[src/rtl/shift_reg_unit.sv]
// Shift register holding a datapath word; shifts one bit per clock with a busy/done handshake.
// Defining SHIFTREG_BARREL_EN replaces the iterative engine with a single-cycle barrel shifter.
module shift_reg_unit #(
  parameter int WIDTH = 32
) (
  input  logic                     clk,
  input  logic                     reset,
  input  logic [2:0]               func,
  input  logic [$clog2(WIDTH)-1:0] n,
  input  logic [WIDTH-1:0]         data_in,
  output logic [WIDTH-1:0]         data_out,
  output logic                     busy,
  output logic                     done
);

  localparam int NW = $clog2(WIDTH);

  localparam logic [2:0] FN_LOAD = 3'b001;
  localparam logic [2:0] FN_SLL  = 3'b010;
  localparam logic [2:0] FN_SRL  = 3'b011;
  localparam logic [2:0] FN_SRA  = 3'b100;
  localparam logic [2:0] FN_ROR  = 3'b101;
  localparam logic [2:0] FN_ROL  = 3'b110;

  function automatic logic is_shift(input logic [2:0] f);
    return (f >= FN_SLL) && (f <= FN_ROL);
  endfunction

  logic [WIDTH-1:0] data_reg, data_next;
  logic             done_reg, done_next;

`ifdef SHIFTREG_BARREL_EN

  // Rotates come from a doubled word so the wrapped bits fall out of a plain shift.
  function automatic logic [WIDTH-1:0] barrel(input logic [WIDTH-1:0] x,
                                              input logic [2:0]       op,
                                              input logic [NW-1:0]    amt);
    logic [2*WIDTH-1:0] dbl_r;
    logic [2*WIDTH-1:0] dbl_l;
    dbl_r = {x, x} >> amt;
    dbl_l = {x, x} << amt;
    case (op)
      FN_SLL:  return x << amt;
      FN_SRL:  return x >> amt;
      FN_SRA:  return $unsigned($signed(x) >>> amt);
      FN_ROR:  return dbl_r[WIDTH-1:0];
      FN_ROL:  return dbl_l[2*WIDTH-1:WIDTH];
      default: return x;
    endcase
  endfunction

  always_comb begin
    data_next = data_reg;
    done_next = 1'b0;
    if (func == FN_LOAD) begin
      data_next = data_in;
      done_next = 1'b1;
    end else if (is_shift(func)) begin
      data_next = barrel(data_reg, func, n);
      done_next = 1'b1;
    end
  end

  always_ff @(posedge clk) begin
    if (reset) begin
      data_reg <= '0;
      done_reg <= 1'b0;
    end else begin
      data_reg <= data_next;
      done_reg <= done_next;
    end
  end

  assign busy = 1'b0;

`else

  typedef enum logic {IDLE, SHIFT} state_t;

  state_t          state_reg, state_next;
  logic [NW-1:0]   cnt_reg, cnt_next;
  logic [2:0]      op_reg, op_next;

  function automatic logic [WIDTH-1:0] step1(input logic [WIDTH-1:0] x,
                                             input logic [2:0]       op);
    case (op)
      FN_SLL:  return {x[WIDTH-2:0], 1'b0};
      FN_SRL:  return {1'b0, x[WIDTH-1:1]};
      FN_SRA:  return {x[WIDTH-1], x[WIDTH-1:1]};
      FN_ROR:  return {x[0], x[WIDTH-1:1]};
      FN_ROL:  return {x[WIDTH-2:0], x[WIDTH-1]};
      default: return x;
    endcase
  endfunction

  always_comb begin
    state_next = state_reg;
    cnt_next   = cnt_reg;
    op_next    = op_reg;
    data_next  = data_reg;
    done_next  = 1'b0;
    case (state_reg)
      IDLE: begin
        if (func == FN_LOAD) begin
          data_next = data_in;
          done_next = 1'b1;
        end else if (is_shift(func)) begin
          if (n == '0) begin
            done_next = 1'b1;
          end else begin
            op_next    = func;
            cnt_next   = n;
            state_next = SHIFT;
          end
        end
      end
      SHIFT: begin
        // Commands presented here are dropped; only the latched op advances.
        data_next = step1(data_reg, op_reg);
        cnt_next  = cnt_reg - NW'(1);
        if (cnt_reg == NW'(1)) begin
          state_next = IDLE;
          done_next  = 1'b1;
        end
      end
      default: state_next = IDLE;
    endcase
  end

  always_ff @(posedge clk) begin
    if (reset) begin
      state_reg <= IDLE;
      cnt_reg   <= '0;
      op_reg    <= 3'b000;
      data_reg  <= '0;
      done_reg  <= 1'b0;
    end else begin
      state_reg <= state_next;
      cnt_reg   <= cnt_next;
      op_reg    <= op_next;
      data_reg  <= data_next;
      done_reg  <= done_next;
    end
  end

  assign busy = (state_reg == SHIFT);

`endif

  assign data_out = data_reg;
  assign done     = done_reg;

endmodule

[config.mk]
export PLATFORM = ihp-sg13g2
export DESIGN_NAME = shift_reg_unit
export DESIGN_NICKNAME = d
export VERILOG_FILES = /design/src/rtl/shift_reg_unit.sv
export SDC_FILE = /design/constraint.sdc
export NUM_CORES = 1
export LEC_CHECK = 0
export ABC_CLOCK_PERIOD_IN_PS = 1000
export BUFFER_PORTS_ARGS = -buffer_cell sg13g2_buf_2
export CAP_MARGIN = 20
export CORE_MARGIN = 30
export CORE_UTILIZATION = 30
export DETAILED_ROUTE_END_ITERATION = 7
export PLACE_DENSITY = 0.6
export REMOVE_ABC_BUFFERS = 1
export SLEW_MARGIN = 30
export SYNTH_ARGS = -nofsm -noshare
export SYNTH_HDL_FRONTEND = slang
export SYNTH_SLANG_ARGS = --single-unit
[constraint.sdc]
create_clock -name clk -period 1 [get_ports clk]
set_clock_uncertainty 0.1 [all_clocks]
set_input_delay 0.05 -clock clk [delete_from_list [all_inputs] [get_ports clk]]
set_output_delay 0.05 -clock clk [all_outputs]
set_load 0.01 [all_outputs]
==> results.md, run 1 <==
### Floorplanning
• Core Region: 17800 um2
• site row count: 35
• initial core utilization: 30.6%
• DIE HEIGHT: 195 um
• num tapcells: 0
• Total Die Area: 37900 um2
• die outline width: 195 um
• number of placed I/O pins: 76

### Cells and area
• area occupied by multi-input gates: 2980 um2
• final design utilization: 44.4%
• area of all sequential standard cells: 2060 um2
• Final nets: 618
• number of filler cells placed in the layout: 1115
• area overhead of the layout relative to synthesis: 45.0%
• Cell Count, Final, Fillers Out: 580
• ratio of cells with drive above 1 in the final layout: 30.2%
• number of flip-flops in the largest register: 32
• Design Area, Final: 7900 um2
• diode count: 0

### Setup path
• setup slack on the worst flop-to-flop path: -190 ps
• worst endpoint required time: 990 ps
• startpoint-to-endpoint class of the critical path: flip-flop to flip-flop
• worst reg2reg startpoint: op_reg[2]
• critical path endpoint category: flip-flop
• path depth of the worst reg2reg path: 6
• CP Launch Type: flip-flop
• worst-path fanout max: 6
• Reg-to-Reg End: data_out[1]
• data arrival time at the worst-slack endpoint: 1180 ps

### Power
• leakage power: 665 nW
• maximum VDD drop: 0.00593 V
• Total Power Consumption: 4.87 mW
• total power divided by cell area: 617 nW/um2

### Synthesis
• flip-flop and latch count after synthesis: 42
• cell area after synthesis: 5450 um2
• share of the synthesized area in the top cell type: 37.8%
• synthesis warning total: 1
• multiplexer fraction of the synthesized cell area: 2.33%
• commonest cells in the netlist: 42 x dfrbpq_1, 39 x o21ai_1, 38 x nor2b_1, 36 x a21oi_1, 33 x inv_1
• post-synthesis share of cell area spent on xor and xnor gates: 0%
• synthesized instance count: 377
• synthesized-area fraction occupied by and/or/nand/nor cells: 25.1%
• Compound-Gate Fraction of Synth Area: 24.0%
• sequential element share of the synthesized area: 37.8%
• Synth Flop Type: dfrbpq_1
• synthesized area divided by synthesized cell count: 14.5 um2
• largest family of logic cells by synthesized area: simple AND/OR/NAND/NOR gates
• dominant cell by count in the synthesized netlist: dfrbpq_1
• largest cells by area after synthesis: dfrbpq_1 38%, a221oi_1 8.3%, and3_1 6.8%
• cell type with the largest total area after synthesis: dfrbpq_1
• synth unique cells: 31

### Placement
• number of cells after detailed placement: 541
• routability-driven placement congestion ratio: 0.534
• Port Buf Inserts: 75
• total placed instance area: 6970 um2
• detailed placer's ending HPWL: 11.4 mm

### GRT
• overall fraction of global-route tracks in use: 5.08%
• antenna violations before repair: 0
• pin count of the biggest net entering global routing: 9
• Overflow after GRT: 0
• wire length of the first global-routing pass: 22.5 mm
• vias in the first global route: 3484

### Hold path
• Hold Crit Start: func[0]
• Worst Hold End: op_reg[0]
• Hold Crit Class: input pin to flip-flop
• instance count along the most critical hold path: 3

### CTS
• count of H-tree levels built during CTS: 3
• CTS tree: built
• cell at the root of the clock tree: buf_4
• clock latency at the later pin of the worst-skew pair: 230 ps
• clock slew seen by the registers of the worst setup and hold paths: 50 ps
• number of buffers inserted during clock tree synthesis: 9
• number of clock sinks seen by CTS: 42
• number of buffers on the longest clock path: 2

### Routing
• number of remaining DRC errors: 0
• total wire length after detailed routing: 14.8 mm
• Routed Antenna Nets: 0
• Iteration-0 DRC Markers: 142
• Metal3 layer wire length in the routed design: 6.77 mm
• Metal2 Wirelength: 7.80 mm
• number of detailed-route iterations in the first pass: 4
• Wirelength per Cell: 25.6 um
• sum of Metal4 wire segment lengths after detailed routing: 260 um
• mean number of vias per cell: 5.74
• via count of the routed design: 3328

### Timing
• pins over their fanout limit: 0
• RSZ-0062 raised after global routing: yes
• f_max: 0.842 GHz
• relative slew slack: 92.7%
• PnR worst setup slack: -187 ps
• crit share post-route: 119%
• number of endpoints with negative hold slack in the final report: 0
• final count of negative-setup-slack endpoints: 33
• Slew @ Worst Pin: 184 ps
• final count of pins violating max slew: 0
• final setup TNS: -4190 ps
• min Tclk post-route: 1190 ps

### Run status
• violations in the final reports: negative setup slack
• result of the run: finished with violations

### Flow run
• max-capacitance violation count: 0

## through the flow
| step | hold WS, ps | worst slack (ps) |
|---|---|---|
| after floorplan | 2.72 | -1340 |
| after global placement | 153 | -134 |
| after detailed placement | 158 | -219 |
| after CTS | 0.343 | -169 |
| after global routing | 8.68 | -242 |
| final | 17.0 | -187 |
## repair_timing
action,in CTS,in global routing
setup buffers,10,7
pin swaps,41,24
setup endpoints to repair,40,38
hold endpoints to repair,9,1
hold buffers,9,1
gates resized for setup,49,28
## layout make-up
class,instances,area share [%]
Clock buffer,9,1.65
Inverter,33,2.27
Tie cell,42,3.86
Sequential cell,42,26.1
Clock inverter,6,0.413
Multi-Input combinational cell,264,37.7
Timing Repair Buffer,184,28.0
## per-layer routing
metal,vias up,part of all wire (%),track usage [%]
Metal1,1756,-,-
Metal2,1507,53,12.1
Metal3,65,46,8.57
Metal4,0,1.8,0
Metal5,-,0,0
## cells by family after synthesis
group / after synthesis
simple gates: 137
compound gates: 120
buf+inv: 70
flops: 42
mux: 7
other cells: 1
## cells in the final DEF (no fill, tap or decap), types with 2 or more instances in the layout
cell type	count
a21o_1	9
a21oi_1	14
a21oi_2	24
a221oi_1	31
a22oi_1	3
and3_1	29
buf_1	49
buf_16	5
buf_2	91
buf_4	14
buf_8	24
dfrbpq_1	39
dfrbpq_2	3
dlygate4sd3_1	10
inv_1	39
mux2_1	7
nand2_1	5
nand2b_1	2
nand2b_2	2
nand3_1	3
nor2_1	10
nor2_2	2
nor2b_1	37
nor3_1	25
nor3_2	5
o21ai_1	39
or2_1	3
or4_1	4
tiehi	42
## critical path, cell delays in order, from the launching register on
cell	delay, ps
dfrbpq_2	210
nand3b_1	160
buf_2	160
buf_8	100
a21oi_1	90
o21ai_1	90
a221oi_1	140
## worst max path at each step
stage | start | end | slack, ps | cells after the start
final | op_reg[2] | data_out[1] | -190 | 6
after global routing | op_reg[2] | data_out[7] | -240 | 6
after CTS | op_reg[2] | data_out[27] | -170 | 7
after detailed placement | op_reg[2] | data_out[25] | -220 | 6
after global placement | op_reg[2] | data_out[25] | -130 | 6
after floorplan | busy | data_out[10] | -1340 | 4
## power by group
group	switching (mW)	internal, mW
registers	0.120	2.54
clock network	0.418	0.349
logic	0.696	0.747
(Power assumes the default switching activity.)
==> run 2: changes to the inputs <==
--- a/config.mk
+++ b/config.mk
@@ -5,13 +5,14 @@
 export SDC_FILE = /design/constraint.sdc
 export NUM_CORES = 1
 export LEC_CHECK = 0
+export ABC_AREA = 1
 export ABC_CLOCK_PERIOD_IN_PS = 1000
 export BUFFER_PORTS_ARGS = -buffer_cell sg13g2_buf_2
 export CAP_MARGIN = 20
 export CORE_MARGIN = 30
 export CORE_UTILIZATION = 30
 export DETAILED_ROUTE_END_ITERATION = 7
-export PLACE_DENSITY = 0.6
+export PLACE_DENSITY = 0.59
 export REMOVE_ABC_BUFFERS = 1
 export SLEW_MARGIN = 30
 export SYNTH_ARGS = -nofsm -noshare
==> run 2 against run 1 <==
Effect of this change:
- the run still ends with negative setup slack unresolved
- sequential share of layout area is 0.93 points lower
- sequential power barely moved
- first-iteration DRC count is 40% lower
- critical path depth up 3
- critical endpoint is now data_out[13]
- largest power group unchanged
==> results.md, run 2 <==
### Routing
• number of detailed-route iterations in the first pass: 4
• mean number of vias per cell: 4.92
• total wire length after detailed routing: 13.6 mm
• Iteration-0 DRC Markers: 85
• via count of the routed design: 3114
• sum of Metal4 wire segment lengths after detailed routing: 335 um
• Metal2 Wirelength: 7.81 mm
• Routed Antenna Nets: 0
• Wirelength per Cell: 21.4 um
• Metal3 layer wire length in the routed design: 5.42 mm
• number of remaining DRC errors: 0

### Setup path
• CP Launch Type: flip-flop
• worst reg2reg startpoint: op_reg[2]
• setup slack on the worst flop-to-flop path: -100 ps
• worst-path fanout max: 8
• Reg-to-Reg End: data_out[13]
• startpoint-to-endpoint class of the critical path: flip-flop to flip-flop
• critical path endpoint category: flip-flop
• path depth of the worst reg2reg path: 9
• data arrival time at the worst-slack endpoint: 1100 ps
• worst endpoint required time: 1010 ps

### Synthesis
• cell area after synthesis: 5630 um2
• Synth Flop Type: dfrbpq_1
• synthesized area divided by synthesized cell count: 13.6 um2
• synthesized instance count: 414
• share of the synthesized area in the top cell type: 36.5%
• synth unique cells: 26
• cell type with the largest total area after synthesis: dfrbpq_1
• flip-flop and latch count after synthesis: 42
• dominant cell by count in the synthesized netlist: nand2_2
• commonest cells in the netlist: 64 x nand2_2, 62 x o21ai_1, 59 x nand2_1, 47 x nor2_1, 42 x dfrbpq_1
• largest cells by area after synthesis: dfrbpq_1 37%, nand2_2 12%, o21ai_1 10%
• synthesis warning total: 1
• sequential element share of the synthesized area: 36.5%

### Timing
• PnR worst setup slack: -95.6 ps
• relative slew slack: 91.0%
• crit share post-route: 110%
• RSZ-0062 raised after global routing: yes
• final count of negative-setup-slack endpoints: 32
• final count of pins violating max slew: 0
• min Tclk post-route: 1100 ps
• f_max: 0.913 GHz
• Slew @ Worst Pin: 226 ps
• number of endpoints with negative hold slack in the final report: 0
• pins over their fanout limit: 0

### Power
• leakage power: 699 nW
• maximum VDD drop: 0.0108 V
• total power divided by cell area: 619 nW/um2

### Hold path
• Hold Crit Class: input pin to flip-flop
• Hold Crit Start: n[1]
• Worst Hold End: cnt_reg[1]
• instance count along the most critical hold path: 5

### Cells and area
• highest-count cells in the layout ignoring fill and taps: 87 x buf_2, 68 x nand2_2, 62 x o21ai_1
• final design utilization: 44.2%
• Final nets: 671
• number of filler cells placed in the layout: 1198
• Cell Count, Final, Fillers Out: 633
• area overhead of the layout relative to synthesis: 45.7%
• diode count: 0
• Design Area, Final: 8210 um2
• ratio of cells with drive above 1 in the final layout: 36.8%
• number of flip-flops in the largest register: 32
• commonest non-fill, non-tap cell in the layout: buf_2

### Floorplanning
• Core Region: 18600 um2
• number of placed I/O pins: 76
• die outline width: 197 um
• num tapcells: 0
• initial core utilization: 30.4%
• Total Die Area: 38800 um2
• DIE HEIGHT: 197 um
• site row count: 36

### GRT
• pin count of the biggest net entering global routing: 9
• wire length of the first global-routing pass: 21.5 mm
• antenna violations before repair: 0
• overall fraction of global-route tracks in use: 4.84%
• Overflow after GRT: 0
• vias in the first global route: 3277

### Placement
• routability-driven placement congestion ratio: 0.502
• Port Buf Inserts: 75
• detailed placer's ending HPWL: 10.7 mm
• total placed instance area: 6890 um2
• number of cells after detailed placement: 571

### CTS
• number of buffers on the longest clock path: 2
• CTS tree: built
• number of clock sinks seen by CTS: 42
• clock slew seen by the registers of the worst setup and hold paths: 50 ps
• clock latency at the later pin of the worst-skew pair: 230 ps
• cell at the root of the clock tree: buf_4
• count of H-tree levels built during CTS: 3
• number of buffers inserted during clock tree synthesis: 9

### Run status
• result of the run: finished with violations
• violations in the final reports: negative setup slack

### Flow run
• max-capacitance violation count: 0

-- run 2: cell types whose count changed after synthesis, sizes merged, moves of 5 or more --
cell    change
a21o        -9
a21oi       +5
a221oi     -31
and3       -30
buf        -11
inv         +9
mux2        -7
nand2     +118
nand3       +7
nor2       +36
nor2b      -34
nor3       -27
o21ai      +23
-- run 2: critical path, cell delays in order, from the launching register on --
cell and delay [ps]:
dfrbpq_2 210, inv_2 30, nand3_1 110, nand2_2 80, buf_8 110, buf_16 80
nand2_2 40, o21ai_1 60, a21oi_1 90, nor2_1 60
-- run 2: how the worst max path moves through the flow --
stage	startpoint	slack, ps	to
after CTS	op_reg[2]	-70	data_out[13]
after global routing	op_reg[2]	-190	data_out[27]
after detailed placement	op_reg[2]	-120	data_out[24]
after global placement	op_reg[2]	-50	data_out[21]
after floorplan	busy	-700	data_out[11]
final	op_reg[2]	-100	data_out[13]
-- run 2: layout make-up --
cell class | instances | area, um2 | area share (%)
Multi-Input combinational cell | 303 | 2840 | 34.7
Timing Repair Buffer | 189 | 2580 | 31.4
Sequential cell | 42 | 2070 | 25.2
Tie cell | 42 | 305 | 3.71
Clock buffer | 9 | 131 | 1.59
Inverter | 42 | 250 | 3.05
Clock inverter | 6 | 32.7 | 0.398
-- run 2: routing by layer --
metal	track usage, %	part of all wire, %
Metal2	12.8	58
Metal3	7.09	40
Metal4	0.136	2.5
Metal5	0	0
-- run 2: stage by stage --
stage / worst slack [ps] / total power [mW] / TNS, ps / hold slack (ps)
after floorplan: -696 / 3.32 / -25480 / 2.72
after global placement: -52.7 / 4.00 / -1180 / 103
after detailed placement: -120 / 4.02 / -2650 / 104
after CTS: -74.4 / 5.06 / -1670 / 9.73
after global routing: -185 / 5.38 / -4790 / 30.6
final: -95.6 / 5.08 / -2130 / 27.5
-- run 2: cell families (layout without fill, tap and decap cells) --
kind of cell    count (synthesis)  count (layout)  share of synthesized area (%)
flops                          42              42                           36.5
xor+xnor                        2               2                          0.515
compound gates                107             107                           17.8
simple gates                  194             194                           30.0
other cells                     1              42                          0.129
buf+inv                        68             246                           15.0
-- run 2: report_power, final --
part	switching, mW	internal, mW	total, mW
clock network	0.421	0.349	0.771
registers	0.153	2.54	2.69
logic	0.747	0.871	1.62
total	1.32	3.76	5.08
-- run 2: what timing repair did --
action | 4_1_cts | 5_1_grt
setup endpoints to repair | 32 | 40
resized for setup | 36 | 27
hold endpoints to repair | 35 | 0
pin swaps | 8 | 17
hold buffers | 35 | 0
setup buffers | 9 | 4
==> run 3: changes to the inputs <==
--- a/config.mk
+++ b/config.mk
@@ -6,13 +6,13 @@
 export NUM_CORES = 1
 export LEC_CHECK = 0
 export ABC_AREA = 1
-export ABC_CLOCK_PERIOD_IN_PS = 1000
+export ABC_CLOCK_PERIOD_IN_PS = 1100
 export BUFFER_PORTS_ARGS = -buffer_cell sg13g2_buf_2
 export CAP_MARGIN = 20
 export CORE_MARGIN = 30
 export CORE_UTILIZATION = 30
 export DETAILED_ROUTE_END_ITERATION = 7
-export PLACE_DENSITY = 0.59
+export PLACE_DENSITY = 0.58
 export REMOVE_ABC_BUFFERS = 1
 export SLEW_MARGIN = 30
 export SYNTH_ARGS = -nofsm -noshare
==> constraint.sdc (replaced) <==
create_clock -name clk -period 1.1 [get_ports clk]
set_clock_uncertainty 0.1 [all_clocks]
set_input_delay 0.055 -clock clk [delete_from_list [all_inputs] [get_ports clk]]
set_output_delay 0.055 -clock clk [all_outputs]
set_load 0.01 [all_outputs]
==> run 3 against run 2 <==
Effect of this change:
- the flow now finishes without violations
- die area stayed put
- combinational power is 23% lower
- global-route usage is 0.22 points lower
- non-clock buffer count is 17 lower
- sequential share of layout area is 1.8 points higher
- core utilization is 3.1 points lower
- via count is 2.0% lower
- critical endpoint is now data_out[20]
- largest power group unchanged
- highest routed layer unchanged
==> results.md, run 3 (synthesis gave the netlist of run 2 again) <==
### Cells and area
• number of filler cells placed in the layout: 1245
• diode count: 0
• final design utilization: 41.1%
• number of flip-flops in the largest register: 32
• Cell Count, Final, Fillers Out: 616
• ratio of cells with drive above 1 in the final layout: 31.3%
• area overhead of the layout relative to synthesis: 35.5%
• Final nets: 654
• highest-count cells in the layout ignoring fill and taps: 78 x buf_2, 67 x nand2_2, 62 x o21ai_1
• commonest non-fill, non-tap cell in the layout: buf_2

### Run status
• result of the run: complete, no violations

### Timing
• relative slew slack: 90.7%
• PnR worst setup slack: 2.95 ps
• crit share post-route: 99.7%
• Slew @ Worst Pin: 234 ps
• pins over their fanout limit: 0
• final count of negative-setup-slack endpoints: 0
• final count of pins violating max slew: 0
• f_max: 0.912 GHz
• RSZ-0062 raised after global routing: yes
• number of endpoints with negative hold slack in the final report: 0
• worst-case hold slack: 23.5 ps
• min Tclk post-route: 1100 ps

### Setup path
• CP Launch Type: flip-flop
• startpoint-to-endpoint class of the critical path: flip-flop to flip-flop
• most repeated library cell on the critical path: nand2_2
• worst endpoint required time: 1110 ps
• critical path, cell by cell: inv_2 > nand3_1 > nand2_2 > buf_4 > buf_8 > nand2_2 > o21ai_1 > a21oi_1 > nor2_1
• worst-path fanout max: 8
• crit path max-delay cell type: dfrbpq_2
• slowest stage delay, CP: 200 ps
• setup slack on the worst flop-to-flop path: 3 ps
• data arrival time at the worst-slack endpoint: 1110 ps
• critical path endpoint category: flip-flop

### Routing
• mean number of vias per cell: 4.96
• number of remaining DRC errors: 0
• via count of the routed design: 3053
• Wirelength per Cell: 21.6 um
• number of detailed-route iterations in the first pass: 4
• Iteration-0 DRC Markers: 102
• total wire length after detailed routing: 13.3 mm
• Routed Antenna Nets: 0

### CTS
• CTS tree: built
• number of buffers on the longest clock path: 2
• number of clock sinks seen by CTS: 42
• cell at the root of the clock tree: buf_4
• clock latency at the later pin of the worst-skew pair: 240 ps
• count of H-tree levels built during CTS: 3
• number of buffers inserted during clock tree synthesis: 9
• clock slew seen by the registers of the worst setup and hold paths: 50 ps

### Placement
• number of cells after detailed placement: 556
• Setup WS pre-CTS: -56.7 ps
• routability-driven placement congestion ratio: 0.508
• Port Buf Inserts: 75
• detailed placer's ending HPWL: 10.6 mm

### Floorplanning
• number of placed I/O pins: 76
• Core Region: 18600 um2
• die outline width: 197 um
• num tapcells: 0
• initial core utilization: 30.4%
• DIE HEIGHT: 197 um
• Total Die Area: 38800 um2
• site row count: 36

### Power
• leakage power: 718 nW
• total power divided by cell area: 574 nW/um2
• maximum VDD drop: 0.00965 V
• Total Power Consumption: 4.38 mW

### GRT
• antenna violations before repair: 0
• overall fraction of global-route tracks in use: 4.62%
• Overflow after GRT: 0
• vias in the first global route: 3227
• pin count of the biggest net entering global routing: 9
• wire length of the first global-routing pass: 20.6 mm

### Flow run
• max-capacitance violation count: 0

### Hold path
• Hold Crit Class: input pin to flip-flop

==> run 3: changes by cell type in the layout (fill, tap and decap cells not counted), moves of 2 or more <==
cell,change
buf_2,-9
a21oi_1,+14
buf_16,-9
nor2_2,-4
nor2_1,+4
a21oi_2,-14
dfrbpq_2,-2
dfrbpq_1,+2
==> run 3: worst max-delay path: cells and delay by family, from the launching register on <==
family	cells	cell delay, ps
flops	1	200
compound gates	2	110
simple gates	4	300
buf+inv	3	250
==> run 3: path summary, 6_finish.rpt <==
| check | startpoint | end | cells after the start |
|---|---|---|---|
| worst max-delay path | op_reg[2] | data_out[20] | 9 |
| worst min-delay path | n[3] | cnt_reg[3] | 5 |
| worst max register to register | op_reg[2] | data_out[20] | 9 |
| worst min register to register | cnt_reg[1] | cnt_reg[1] | 2 |
==> run 3: repair_timing <==
action,in CTS,in global routing
endpoints found under the setup margin,26,36
hold buffers,35,1
setup buffers,1,8
gates resized for setup,8,23
hold endpoints to repair,36,1
pin swaps,0,8
==> run 3: metrics by stage <==
| step | area, um2 | setup TNS (ps) |
|---|---|---|
| 6_report | 7630 | 0 |
| 5_1_grt | 7630 | -1300 |
| 4_1_cts | 7380 | -0.136 |
| 3_5_place_dp | 6600 | -574 |
| 3_3_place_gp | 6600 | -51.5 |
| 2_1_floorplan | 5330 | -21280 |
==> run 3: area by class of cell <==
cell class	count	area, um2	area share [%]
Clock inverter	6	32.7	0.428
Inverter	42	250	3.28
Clock buffer	9	131	1.71
Multi-Input combinational cell	303	2750	36.0
Tie cell	42	305	3.99
Timing Repair Buffer	172	2100	27.6
Sequential cell	42	2060	27.0
==> run 3: report_power, final <==
group          internal (mW)  switching [mW]
logic                  0.615           0.621
registers               2.31           0.134
clock network          0.317           0.385
total                   3.24            1.14
==> run 3: routing by layer <==
metal | global-route usage (%) | up-vias | routed length [um]
Metal4 | 0 | 0 | 116
Metal3 | 7.14 | 30 | 5600
Metal5 | 0 | - | 0
Metal2 | 11.8 | 1312 | 7580
Metal1 | - | 1711 | -
